`config.mk`:
```
export PLATFORM = asap7
export DESIGN_NAME = bus_arbiter_rr
export DESIGN_NICKNAME = d
export VERILOG_FILES = /design/src/rtl/bus_arbiter_rr.sv
export SDC_FILE = /design/constraint.sdc
export NUM_CORES = 1
export LEC_CHECK = 0
export ABC_AREA = 1
export BUFFER_PORTS_ARGS = -buffer_cell BUFx2_ASAP7_75t_R
export CAP_MARGIN = 15
export CORE_AREA = 1.5 1.5 10.4 10.6
export CORNER = BC
export DETAILED_ROUTE_END_ITERATION = 8
export DIE_AREA = 0 0 11.9 12.1
export RECOVER_POWER = 50
export REMOVE_ABC_BUFFERS = 1
export SLEW_MARGIN = 20
export SYNTH_ARGS = -nofsm -noshare
export SYNTH_HDL_FRONTEND = slang
export SYNTH_SLANG_ARGS = --single-unit
```
`constraint.sdc`:
```
# times in ps, capacitances in fF
create_clock -name clk -period 300 [get_ports clk]
set_input_delay 15 -clock clk [delete_from_list [all_inputs] [get_ports clk]]
set_output_delay 15 -clock clk [all_outputs]
set_load 2 [all_outputs]
```
`src/rtl/bus_arbiter_rr.sv`:
```
// Four-master round-robin arbiter for a shared tristate line: one-hot grant,
// decoder select, bus enable, turnaround gaps between owners and a hold timeout.
`timescale 1ns/1ps

module bus_arbiter_rr #(
    parameter int unsigned TURNAROUND = 1,
    parameter int unsigned MAX_HOLD   = 8
) (
    input  logic       clk,
    input  logic       rst,
    input  logic [3:0] req,
    output logic [3:0] gnt,
    output logic [1:0] sel,
    output logic       bus_en,
    output logic       preempt
);

    localparam int unsigned NUM_MASTERS = 4;
    localparam int unsigned IDX_W       = 2;
    localparam int unsigned HOLD_W      = 8;
    localparam int unsigned TCNT_W      = 4;

    localparam logic [HOLD_W-1:0] HOLD_LIMIT   = HOLD_W'(MAX_HOLD);
    localparam logic [HOLD_W-1:0] HOLD_SAT     = '1;
    localparam logic [TCNT_W-1:0] TCNT_INIT    = TCNT_W'(TURNAROUND - 1);
    localparam bit                HOLD_BOUNDED = (MAX_HOLD != 0);

    typedef enum logic [1:0] {
        S_IDLE,
        S_GRANT,
        S_TURN
    } state_t;

    state_t              state;
    logic [IDX_W-1:0]    ptr;
    logic [HOLD_W-1:0]   hold;
    logic [TCNT_W-1:0]   tcnt;

    logic                win_valid;
    logic [IDX_W-1:0]    win_idx;
    logic                owner_req;
    logic                hold_expired;
    logic                release_now;

    function automatic logic [NUM_MASTERS-1:0] onehot(input logic [IDX_W-1:0] idx);
        onehot = NUM_MASTERS'(1) << idx;
    endfunction

    // Rotating-priority scan; descending loop lets the closest requester to ptr win.
    always_comb begin
        win_valid = 1'b0;
        win_idx   = ptr;
        for (int k = NUM_MASTERS - 1; k >= 0; k--) begin
            if (req[ptr + IDX_W'(k)]) begin
                win_valid = 1'b1;
                win_idx   = ptr + IDX_W'(k);
            end
        end
    end

    assign owner_req    = req[sel];
    assign hold_expired = HOLD_BOUNDED && (hold == HOLD_LIMIT);
    assign release_now  = !owner_req || hold_expired;

    always_ff @(posedge clk or posedge rst) begin
        if (rst) begin
            state   <= S_IDLE;
            ptr     <= '0;
            hold    <= '0;
            tcnt    <= '0;
            gnt     <= '0;
            sel     <= '0;
            bus_en  <= 1'b0;
            preempt <= 1'b0;
        end else begin
            preempt <= 1'b0;
            case (state)
                S_IDLE: begin
                    if (win_valid) begin
                        gnt    <= onehot(win_idx);
                        sel    <= win_idx;
                        bus_en <= 1'b1;
                        hold   <= HOLD_W'(1);
                        state  <= S_GRANT;
                    end
                end
                S_GRANT: begin
                    if (release_now) begin
                        // A still-requesting owner can only be leaving on timeout.
                        gnt     <= '0;
                        bus_en  <= 1'b0;
                        ptr     <= sel + IDX_W'(1);
                        tcnt    <= TCNT_INIT;
                        preempt <= owner_req;
                        state   <= S_TURN;
                    end else if (hold != HOLD_SAT) begin
                        hold <= hold + HOLD_W'(1);
                    end
                end
                S_TURN: begin
                    if (tcnt != '0) begin
                        tcnt <= tcnt - TCNT_W'(1);
                    end else if (win_valid) begin
                        gnt    <= onehot(win_idx);
                        sel    <= win_idx;
                        bus_en <= 1'b1;
                        hold   <= HOLD_W'(1);
                        state  <= S_GRANT;
                    end else begin
                        state <= S_IDLE;
                    end
                end
                default: state <= S_IDLE;
            endcase
        end
    end

    // Single-driver guarantees on the shared line.
    a_gnt_onehot: assert property (@(posedge clk) disable iff (rst) $onehot0(gnt));
    a_gnt_sel:    assert property (@(posedge clk) disable iff (rst)
                                   (gnt != '0) |-> (gnt == onehot(sel)));
    a_bus_en:     assert property (@(posedge clk) disable iff (rst) bus_en == (|gnt));
    a_turn_idle:  assert property (@(posedge clk) disable iff (rst)
                                   (state == S_TURN) |-> (gnt == '0));

endmodule
```
# [After elaboration in Yosys (flattened, before gate mapping)]
# Index checks and enable logic that the tools add are counted.
[classes] addsub=6 n_lt_le_gt_ge=5 eq_ne=10 shift=1 mux=43 reduce_logical=13
[ops] op="8-bit two-way mux" count=4
[ops] op="8-bit case mux with 3 select lines" count=1
[ops] op="2-bit two-way mux" count=9
[ops] op="4-bit two-way mux" count=4
[ops] op="2-bit by 3-bit less-than comparator with 1-bit output, second input constant" count=5
[ops] op="1-bit two-way mux" count=15
[ops] op="2-bit != test, second input constant" count=6
[ops] op="4-bit case mux with 3 select lines" count=1
[ops] op="1-bit binary-select mux with 2-bit select" count=5
[ops] op="3-bit AND reduction" count=3
[ops] op="8-bit by 1-bit adder with 8-bit output, second input constant" count=1
[ops] op="8-bit by 4-bit equality test with 1-bit output, second input constant" count=1
[ops] op="8-bit != test, second input constant" count=1
[ops] op="4-bit case mux with 2 select lines" count=1
[ops] op="2-bit case mux with 3 select lines" count=1
[ops] op="2-bit by 1-bit adder with 2-bit output, second input constant" count=2
[ops] op="2-bit adder, second input constant" count=2
[ops] op="2-bit case mux with 2 select lines" count=1
[ops] op="2-bit AND reduction" count=2
[ops] op="4-bit AND reduction" count=1
[ops] op="2-bit nonzero test" count=2
[ops] op="4-bit nonzero test" count=1
[ops] op="1-bit by 2-bit left shift with 4-bit output, first input constant" count=1
[ops] op="4-bit by 1-bit subtractor with 4-bit output, second input constant" count=1
[ops] op="7 further kinds" count=7
[totals] register_bits=24 input_bits=6 word_cells=86

# [Depth between registers and ports, before layout]
# Gate-level depths: netlist of run 1.
[logic_depth] depth_word=11 ltp_mapped=10 mapped_depth_nobuf=10

# [Worst setup path before layout of run 1]
# Ideal clock, no wire load.
[synth_timing] path_kind="reg2reg" start="register ptr[0]" end="register hold[0]" setup_time_ps=15.5 t_arrival_ps=206.0 t_required_ps=284.5 path_slack_ps=78.5 path_stages_with_launch=11 n_path_buf=1 synth_period_minus_slack_ps=221.5 path_cell_list="DFFASRHQNx1 -> BUFx12f -> NAND2x2 -> OAI21x1 -> NOR2x2 -> NAND2x2 -> NAND2x2 -> NOR2x2 -> OAI21x1 -> NAND2x1 -> OAI21x1"
[synth_via] elab_chain_len=10 elab_cells_between_ends=18
[synth_rtl] element="start, declared" line="35" source="logic [IDX_W-1:0] ptr;"
[synth_rtl] element="start signal, assigned" line="92" source="ptr <= sel + IDX_W'(1);"
[synth_rtl] element="2-bit adder" line="54" source="if (req[ptr + IDX_W'(k)]) begin"
[synth_rtl] element="1-bit binary-select mux with 2-bit select" line="54"
[synth_rtl] element="1-bit two-way mux (not written as such)" line="54"
[synth_rtl] element="1-bit two-way mux (3 in a row)" line="54"
[synth_rtl] element="1-bit two-way mux (*)" line="54"
[synth_rtl] element="8-bit two-way mux (*)"
[synth_rtl] element="8-bit two-way mux"
[synth_rtl] element="8-bit case mux with 3 select lines (*)"
[synth_rtl] element="end signal, assigned" line="97" source="hold <= hold + HOLD_W'(1);"
[synth_rtl] element="end, declared" line="36" source="logic [HOLD_W-1:0] hold;"
# Mark *: on every way between the ends. The rest lies on a longest branch, timed or not. The select of a mux whose other input is x is not followed.
# A chain may end at the register's enable or synchronous reset.

# [Final worst setup path of run 1]
# Same ends and word-level chain as after synthesis.

==> results by group, run 1 <==
Logic synthesis
  • Post-synthesis cell type count: 29
  • Top_reg_cell synth: DFFASRHQNx1
  • Synthesized area per cell: 0.131 sq um
  • Yosys reg bits: 24
  • Ys async rst share: 1.00
  • Synth top area share: 0.324
  • Register area share after synthesis: 0.324
  • Top-count cell post-synth: NOR2x1
  • Area contributors post-synth: DFFASRHQNx1, OAI21x1, NOR2x1
  • Number of synthesis warnings: 1
  • Commonest cells in the netlist: NOR2x1, INVx1, NAND2x1, DFFASRHQNx1, OAI21x1
  • Synth Cell Area: 28.1 sq um
  • Biggest area consumer among synthesized cells: DFFASRHQNx1
  • Post-synthesis cell count: 214

Worst setup path
  • Crit path launch: ptr[0]
  • CP Capture Type: register
  • RR Startpoint: ptr[0]
  • Worst Path Arrival: 282 ps
  • Crit Path Max Fanout: 9
  • Worst Setup Start Kind: register
  • Worst R2R Path Depth: 10
  • Kind of critical path: register to register
  • CP required: 325 ps
  • Reg2Reg Capture Point: hold[0]
  • R2R setup slack: 43 ps

Final layout
  • Fraction of layout cells with a size suffix above 1: 0.224
  • Final #Nets: 257
  • Final core occ: 0.402
  • Fill count: 400
  • Multi-input gate area: 16.8 sq um
  • Layout Area Growth over Synthesis: 13.0%
  • Ant diodes: 0
  • Register area: 9.10 sq um

Global route
  • Vias in the first global route: 1639
  • First-pass GRT wire length: 733 um
  • GRT Overall Usage: 0.0385
  • Grt ovf: 0
  • Largest net degree at the start of global routing: 25

Floorplan
  • Num ports: 14
  • Initial Utilization: 0.356
  • Num rows: 33
  • CORE AREA: 78.9 sq um
  • Die X: 11.9 um
  • Die Y: 12.1 um
  • DIE AREA: 144 sq um

Power
  • Leakage: 15.5 nW
  • VDD IR max: 5.18 mV
  • Power per cell area: 26000 nW/um^2

Placement
  • Detailed Place HPWL: 357 um
  • IO buf count: 13
  • GP Congestion: 0.533

Worst hold path
  • Worst hold-check path type: input port to async pin

STA
  • Clock skew: 5.61 ps
  • Fin Setup TNS: 0 ps
  • Final hold viol count: 0
  • Final slew viol count: 0
  • Final setup violation count: 0
  • Min Tclk post-route: 257 ps
  • FMAX: 3890 MHz
  • Slew headroom: 0.537
  • RSZ-0062 raised after global routing: no
  • Fin crit share: 0.857
  • Slew @ Worst Pin: 148 ps

Drt
  • Routed vias: 1766
  • DRC: 0
  • Detailed Route Iter0 Violations: 33
  • Routed length per instance: 1.40 um
  • Vias/cell: 5.59
  • Total Routed Length: 443 um
  • TritonRoute pass-1 iters: 2
  • DRT antenna net count: 0

CTS
  • H-tree Lvls: 1
  • Post-CTS Setup Repair Bufs: 0
  • Root Buffer: BUFx2
  • TritonCTS buffer count: 3
  • Hold buffer count at cts: 0
  • Worst-path clk slew: 35 ps
  • Post-cts resize count: 0
  • Clock sink total: 24
  • Clk Latency, worst-skew pair: 39 ps
  • Clock Tree Buf Depth: 2
  • CTS tree: built

Outcome
  • Outcome: finished clean

Run
  • # Max-Cap Violations: 0
==> metal layers <==
metal,GRT usage,routed length (um),vias to the layer above
M1,-,-,719
M2,0.0935,202,986
M3,0.0732,204,52
M4,0.0136,28,9
M5,0.00760,7,0
M6,0,0,0
M7,0,0,-
==> cells by family after synthesis <==
group,count (synthesis),synth area share
AOI/OAI and AO/OA,47,0.192
xor gates and xnor gates,7,0.0400
and+or+nand+nor,97,0.365
DFF,24,0.324
other,1,0.00156
buffers and inverters,38,0.0769
==> placed cells by master, fill, tap and decap left out <==
cell type	netlist	final
NAND3x2	1	1
OR4x1	2	2
OA21x2	3	3
NOR2x1	30	30
AND4x1	1	1
AO21x1	6	6
NOR2x2	5	5
INVx3	1	2
AOI21x1	11	11
OAI22x1	2	2
BUFx3	1	1
NAND3x1	6	6
INVx2	2	2
INVx1	29	29
NAND2x2	11	11
XNOR2x2	1	1
XOR2x2	6	6
AND2x2	7	7
AND3x1	5	5
AOI211x1	1	1
NAND2x1	27	27
BUFx2	2	16
OAI21x1	24	24
TIEHIx1	1	24
NOR3x1	2	2
INVx4	1	1
DFFASRHQNx1	24	24
==> power breakdown <==
group	leakage, nW	internal (mW)	switching, mW	total (mW)
logic	12.8	0.204	0.371	0.575
clock network	0.179	0.0157	0.0400	0.0557
registers	2.57	0.139	0.0532	0.193
==> worst max path at each step <==
stage / depth (start not counted) / slack, ps / endpoint
finish: 10 / 43 / hold[0]
global route: 10 / 33 / hold[2]
CTS: 10 / 43 / hold[2]
detailed placement: 10 / 47 / hold[2]
global placement: 10 / 50 / hold[2]
floorplan: 10 / 47 / hold[0]
==> through the flow <==
| stage | total power, mW | hold slack (ps) | worst slack, ps | cells | instance area, sq um |
|---|---|---|---|---|---|
| 3_5_place_dp | 0.773 | 39.9 | 47.4 | 312 | 31.4 |
| 4_1_cts | 0.830 | 9.28 | 43.3 | 316 | 31.7 |
| 5_1_grt | 0.861 | 12.0 | 32.8 | 316 | 31.7 |
| 6_report | 0.823 | 6.37 | 42.9 | 316 | 31.7 |
| 3_3_place_gp | 0.773 | 40.2 | 50.3 | 312 | 31.4 |
| 2_1_floorplan | 0.705 | 34.4 | 47.4 | 232 | 28.4 |
==> critical path, cell delays in order, from the launching register on <==
cell and delay [ps]:
DFFASRHQNx1 86, INVx4 18, NAND2x1 24, NAND2x2 11, NOR2x2 9, NAND2x2 14, NAND2x2 12, NOR2x2 17
OAI21x1 29, NAND2x1 13, OAI21x1 7
==> final cells by class <==
class | count | share of cell area
Tap cell | 66 | 0.0607
Multi-Input combinational cell | 151 | 0.529
Clock buffer | 3 | 0.00690
Sequential cell | 24 | 0.287
Tie cell | 24 | 0.0331
Clock inverter | 1 | 0.00230
Timing Repair Buffer | 14 | 0.0327
Inverter | 33 | 0.0488
==> sequential cells by signal (all words and copies together), names as in the netlist <==
signal   flops
state        2
bus_en       1
ptr          2
gnt          4
tcnt         4
sel          2
preempt      1
hold         8
Power figures use the tool's default switching activity.
==> run 2: changes to the inputs <==
--- a/config.mk
+++ b/config.mk
@@ -7,11 +7,12 @@
 export LEC_CHECK = 0
 export ABC_AREA = 1
 export BUFFER_PORTS_ARGS = -buffer_cell BUFx2_ASAP7_75t_R
-export CAP_MARGIN = 15
-export CORE_AREA = 1.5 1.5 10.4 10.6
+export CAP_MARGIN = 20
+export CORE_AREA = 1.5 1.5 9.5 9.7
 export CORNER = BC
 export DETAILED_ROUTE_END_ITERATION = 8
-export DIE_AREA = 0 0 11.9 12.1
+export DIE_AREA = 0 0 11 11.2
+export PLACE_DENSITY = 0.67
 export RECOVER_POWER = 50
 export REMOVE_ABC_BUFFERS = 1
 export SLEW_MARGIN = 20
==> run 2 against run 1 <==
Clock power decreased by 2%. Global-route usage increased by 0.64 points. Sequential cell count stayed put. Die area is 14% lower. Register-to-register slack improved by 5 ps. Sequential share of layout area up 0.13 points. Worst hold slack improved by 3.0 ps. Design area decreased by 0.46%. Clock skew shrank 2.0 ps. Critical path type unchanged.
==> results by group, run 2 (synthesis results as in run 1) <==
Global route
  • First-pass GRT wire length: 738 um (+0.68%)
  • Largest net degree at the start of global routing: 25 (unchanged)
  • GRT Overall Usage: 0.0449 (+0.00641)
  • Grt ovf: 0 (unchanged)
  • Vias in the first global route: 1649 (+0.61%)

Placement
  • DP Cell Count: 305 (-2.2%)
  • Pre-CTS WS: 56.9 ps (+9.55 ps)
  • Detailed Place HPWL: 353 um (-0.87%)
  • Placed Area: 31.3 sq um (-0.46%)
  • IO buf count: 13 (unchanged)
  • GP Congestion: 0.553 (+3.7%)

Drt
  • DRT antenna net count: 0 (unchanged)
  • Vias/cell: 5.70 (+2.0%)
  • Detailed Route Iter0 Violations: 37 (+12%)
  • Routed length per instance: 1.39 um (-1.2%)
  • DRT M2 WL: 192 um (-5.0%)
  • DRC: 0 (unchanged)
  • Total Routed Length: 428 um (-3.4%)
  • M4 routed WL: 27 um (-3.6%)
  • Routed M3 length: 198 um (-2.9%)
  • TritonRoute pass-1 iters: 3 (+1)
  • Routed vias: 1761 (-0.28%)

CTS
  • Clk Latency, worst-skew pair: 37 ps (-2 ps)
  • Worst-path clk slew: 32 ps (-3 ps)
  • Hold buffer count at cts: 0 (unchanged)
  • Root Buffer: BUFx2
  • Clock Tree Buf Depth: 2 (unchanged)
  • CTS tree: built
  • TritonCTS buffer count: 3 (unchanged)
  • Clock sink total: 24 (unchanged)
  • Post-cts resize count: 0 (unchanged)
  • H-tree Lvls: 1 (unchanged)
  • Post-CTS Setup Repair Bufs: 0 (unchanged)

Floorplan
  • DIE AREA: 123 sq um (-14%)
  • Initial Utilization: 0.451 (+0.0958)
  • Num ports: 14 (unchanged)
  • Die X: 11 um (-7.6%)
  • CORE AREA: 62.2 sq um (-21%)
  • Die Y: 11.2 um (-7.4%)
  • Num rows: 29 (-12%)

STA
  • Fin Setup TNS: 0 ps (unchanged)
  • Final setup violation count: 0 (unchanged)
  • FMAX: 3960 MHz (+1.9%)
  • Final worst setup slack: 47.8 ps (+4.84 ps)
  • Final hold viol count: 0 (unchanged)
  • Min Tclk post-route: 252 ps (-4.84 ps)
  • Final slew viol count: 0 (unchanged)
  • Hold Slack: 9.33 ps (+2.95 ps)
  • Clock skew: 3.57 ps (-2.04 ps)
  • Slew @ Worst Pin: 149 ps (+1.24 ps)
  • Slew headroom: 0.533 (-0.00387)
  • Fin crit share: 0.841 (-0.0161)
  • RSZ-0062 raised after global routing: no

Worst setup path
  • Kind of critical path: register to register
  • Worst Path Arrival: 276 ps (-7 ps)
  • CP required: 324 ps (-2 ps)
  • Crit Path Max Fanout: 8 (-1)
  • Worst Setup Start Kind: register
  • CP Capture Type: register

Final layout
  • Fraction of layout cells with a size suffix above 1: 0.227 (+0.00309)
  • Commonest non-fill, non-tap cell in the layout: NOR2x1
  • Final Cell Area: 31.6 sq um (-0.46%)
  • Top Registers: hold (8), gnt (4), tcnt (4)
  • Max FFs per register: 8 (unchanged)
  • Largest register by flop count: hold
  • Final core occ: 0.508 (+0.106)
  • Ant diodes: 0 (unchanged)
  • Most frequent cells in the layout: NOR2x1, INVx1, NAND2x1
  • Layout Area Growth over Synthesis: 12.5%
  • Final cell count without fillers: 309 (-2.2%)
  • Final #Nets: 258 (+0.39%)

Power
  • Clock share of power: 0.067 (about the same)
  • Leakage: 15.6 nW (+0.41%)
  • P_int: 0.360 mW (+0.37%)
  • Power per cell area: 26100 nW/um^2 (+0.46%)
  • Comb power frac: 0.710 (+0.012)
  • Sw Pwr: 0.463 mW (-0.30%)
  • Tot Pwr: 0.823 mW (about the same)
  • Share of power burned in registers: 0.223 (-0.011)
  • Sw Share: 0.562 (-0.00163)
  • VDD IR max: 4.88 mV (-5.7%)

Worst hold path
  • Worst hold-check path type: input port to async pin

Outcome
  • Outcome: finished clean

Run
  • # Max-Cap Violations: 0 (unchanged)
run 2: path summary, 6_finish.rpt:
| path | start | endpoint | slack (ps) | depth (start not counted) |
|---|---|---|---|---|
| worst max-delay path | ptr[0] | hold[2] | 48 | 10 |
| worst min-delay path | rst | hold[2] | 9 | 2 |
| worst max register to register | ptr[0] | hold[2] | 48 | 10 |
| worst min register to register | tcnt[3] | tcnt[3] | 40 | 1 |
| max in group asynchronous | rst | preempt | 264 | 2 |
| min in group clk | req[3] | preempt | 13 | 5 |
run 2: critical path, cell delays in order (launching register included):
cell,delay (ps)
DFFASRHQNx1,79
INVx4,18
NAND2x1,22
NAND2x1,14
NOR2x2,11
NAND2x2,14
NAND2x2,13
NOR2x2,14
OAI21x1,29
NAND2x1,13
OAI21x1,7
run 2: metal layers:
metal  vias to the layer above  share of wire  GRT usage
M1                         721              -          -
M2                         974           0.45      0.111
M3                          57           0.46     0.0838
M4                           9          0.063     0.0132
M5                           0          0.021     0.0105
M6                           0              0          0
M7                           -              0          0
run 2: power by group through the flow:
stage,Combinational [mW],Clock (mW),Sequential (mW)
2_1_floorplan,0.510,0,0.195
4_1_cts,0.587,0.0563,0.184
3_5_place_dp,0.586,0,0.187
3_3_place_gp,0.585,0,0.187
5_1_grt,0.615,0.0594,0.187
6_report,0.584,0.0548,0.184
run 2: area by class of cell:
cell class	instances	area, sq um
inverter	33	1.55
tie	24	1.05
multi-input combinational	151	16.8
timing repair buffer	15	1.12
clock buffer	3	0.219
tap	58	1.69
fill	330	30.6
clock inverter	1	0.0729
sequential	24	9.10
==> run 3: changes to the inputs <==
--- a/config.mk
+++ b/config.mk
@@ -12,7 +12,7 @@
 export CORNER = BC
 export DETAILED_ROUTE_END_ITERATION = 8
 export DIE_AREA = 0 0 11 11.2
-export PLACE_DENSITY = 0.67
+export PLACE_DENSITY = 0.69
 export RECOVER_POWER = 50
 export REMOVE_ABC_BUFFERS = 1
 export SLEW_MARGIN = 20
==> constraint.sdc (replaced) <==
# times in ps, capacitances in fF
create_clock -name clk -period 220 [get_ports clk]
set_input_delay 11 -clock clk [delete_from_list [all_inputs] [get_ports clk]]
set_output_delay 11 -clock clk [all_outputs]
set_load 2 [all_outputs]
==> run 3 against run 2 <==
Final cell count is 6.8% higher. Setup slack worse by 40 ps. Non-clock buffer count is 21 higher. Clock skew is 0.56 ps lower. Global-route usage hardly changed. First-iteration DRC count is 8.1% higher. Clock power is 62% higher. Count of clock-buffer cells in the layout is 1 higher. Sequential power is 28% higher. Sequential cell count stayed put. Largest cell class unchanged.
==> results by group, run 3 (synthesis results as in run 1) <==
Outcome
  • Outcome: finished clean

Drt
  • DRT antenna net count: 0 (unchanged)
  • Routed length per instance: 1.32 um (-4.6%)
  • Detailed Route Iter0 Violations: 40 (+8.1%)
  • Total Routed Length: 436 um (+1.9%)
  • Routed vias: 1789 (+1.6%)
  • Routed M3 length: 214 um (+8.1%)
  • DRT M2 WL: 189 um (-1.6%)
  • TritonRoute pass-1 iters: 2 (-1)
  • DRC: 0 (unchanged)
  • Vias/cell: 5.42 (-4.9%)
  • M4 routed WL: 26 um (-3.7%)

STA
  • Final setup violation count: 0 (unchanged)
  • Clock skew: 3.01 ps (-0.559 ps)
  • RSZ-0062 raised after global routing: no
  • Fin crit share: 0.965 (+0.124)
  • FMAX: 4710 MHz (+19%)
  • Slew headroom: 0.542 (+0.00937)
  • Min Tclk post-route: 212 ps (-40.0 ps)
  • Slew @ Worst Pin: 146 ps (-3.00 ps)
  • Final hold viol count: 0 (unchanged)
  • Final worst setup slack: 7.79 ps (-40.0 ps)
  • Fin Setup TNS: 0 ps (unchanged)
  • Final slew viol count: 0 (unchanged)

Placement
  • IO buf count: 13 (unchanged)
  • Pre-CTS WS: 4.45 ps (-52.5 ps)
  • Detailed Place HPWL: 358 um (+1.4%)
  • GP Congestion: 0.545 (-1.3%)
  • Placed Area: 32.2 sq um (+3.0%)

Final layout
  • Fill count: 360 (+9.1%)
  • Top Registers: hold (8), gnt (4), tcnt (4)
  • Ant diodes: 0 (unchanged)
  • Layout Area Growth over Synthesis: 20.2%
  • Final core occ: 0.543 (+0.0350)
  • Most frequent cells in the layout: NOR2x1, INVx1
  • Max FFs per register: 8 (unchanged)
  • Final Cell Area: 33.7 sq um (+6.9%)
  • Fraction of layout cells with a size suffix above 1: 0.298 (+0.0707)
  • Largest register by flop count: hold
  • Final #Nets: 279 (+8.1%)
  • Commonest non-fill, non-tap cell in the layout: NOR2x1

Worst setup path
  • Crit Path Max Fanout: 12 (+4)
  • CP required: 244 ps (-80 ps)
  • Kind of critical path: register to register
  • CP Capture Type: register
  • Worst Setup Start Kind: register
  • Worst Path Arrival: 236 ps (-40 ps)

Global route
  • Grt ovf: 0 (unchanged)
  • GRT Overall Usage: 0.0451 (+0.000114)
  • Largest net degree at the start of global routing: 25 (unchanged)
  • First-pass GRT wire length: 739 um (+0.14%)
  • Vias in the first global route: 1635 (-0.85%)

CTS
  • Hold buffer count at cts: 0 (unchanged)
  • Root Buffer: BUFx2
  • TritonCTS buffer count: 3 (unchanged)
  • Clock Tree Buf Depth: 2 (unchanged)
  • Worst-path clk slew: 29 ps (-3 ps)
  • H-tree Lvls: 1 (unchanged)
  • Clk Latency, worst-skew pair: 36 ps (about the same)
  • Clock sink total: 24 (unchanged)
  • CTS tree: built

Floorplan
  • Die Y: 11.2 um (unchanged)
  • DIE AREA: 123 sq um (unchanged)
  • Die X: 11 um (unchanged)
  • CORE AREA: 62.2 sq um (unchanged)
  • Num ports: 14 (unchanged)
  • Initial Utilization: 0.451 (unchanged)
  • Num rows: 29 (unchanged)

Run
  • # Max-Cap Violations: 0 (unchanged)

Worst hold path
  • Worst hold-check path type: input port to async pin

Power
  • VDD IR max: 6.23 mV (+27%)
  • Leakage: 17.9 nW (+15%)
  • Power per cell area: 36700 nW/um^2 (+41%)
run 3: report_power, final:
group          switching, mW  internal [mW]  leakage (nW)
Clock                 0.0499         0.0392         0.283
Sequential            0.0446          0.190          2.57
Combinational          0.557          0.359          15.1
Total                  0.651          0.588          17.9
run 3: worst paths after layout:
check / start / end / slack (ps) / cells past startpoint
worst max-delay path: ptr[0] / hold[5] / 8 / 10
worst min register to register: tcnt[3] / tcnt[3] / 40 / 1
worst min-delay path: rst / state[1] / 7 / 2
worst max register to register: ptr[0] / hold[5] / 8 / 10
max in group asynchronous: rst / ptr[0] / 189 / 2
min in group clk: req[1] / preempt / 12 / 5
run 3: critical path: stages (launching register included):
cell and delay (ps):
DFFASRHQNx1 46, BUFx6f 21, BUFx3 17, NAND2x2 13, NAND2x2 9, NOR2x2 9
NAND2x2 12, NAND3x2 13, AOI21x1 25, BUFx3 22, OAI21x1 8
run 3: layout make-up:
cell class              instances  area, sq um  share of cell area
tie cells                      24         1.05              0.0311
clock buffers                   4        0.394              0.0117
multi-input cells             151         16.9               0.502
repair buffers                 36         3.02              0.0895
well taps                      58         1.69              0.0502
inverters                      33         1.55              0.0458
flip-flops and latches         24         9.10               0.270
run 3: what timing repair did:
action	4_1_cts	5_1_grt
endpoints found under the setup margin	0	8
gates resized for setup	0	3
setup buffers	0	11
run 3: stage by stage:
step | std cells | hold slack, ps | power [mW]
after floorplan | 232 | 30.4 | 0.961
after global placement | 315 | 39.8 | 1.09
after detailed placement | 315 | 40.0 | 1.09
after CTS | 319 | 8.82 | 1.18
after global routing | 330 | 10.1 | 1.30
final | 330 | 7.35 | 1.24
run 3: routing by layer:
layer  track usage  share of wire  vias to the layer above
M1               -              -                      763
M2           0.108           0.43                      967
M3          0.0874           0.49                       53
M4          0.0136          0.060                        6
M5         0.00883          0.011                        0
M6               0              0                        0
M7               0              0                        -
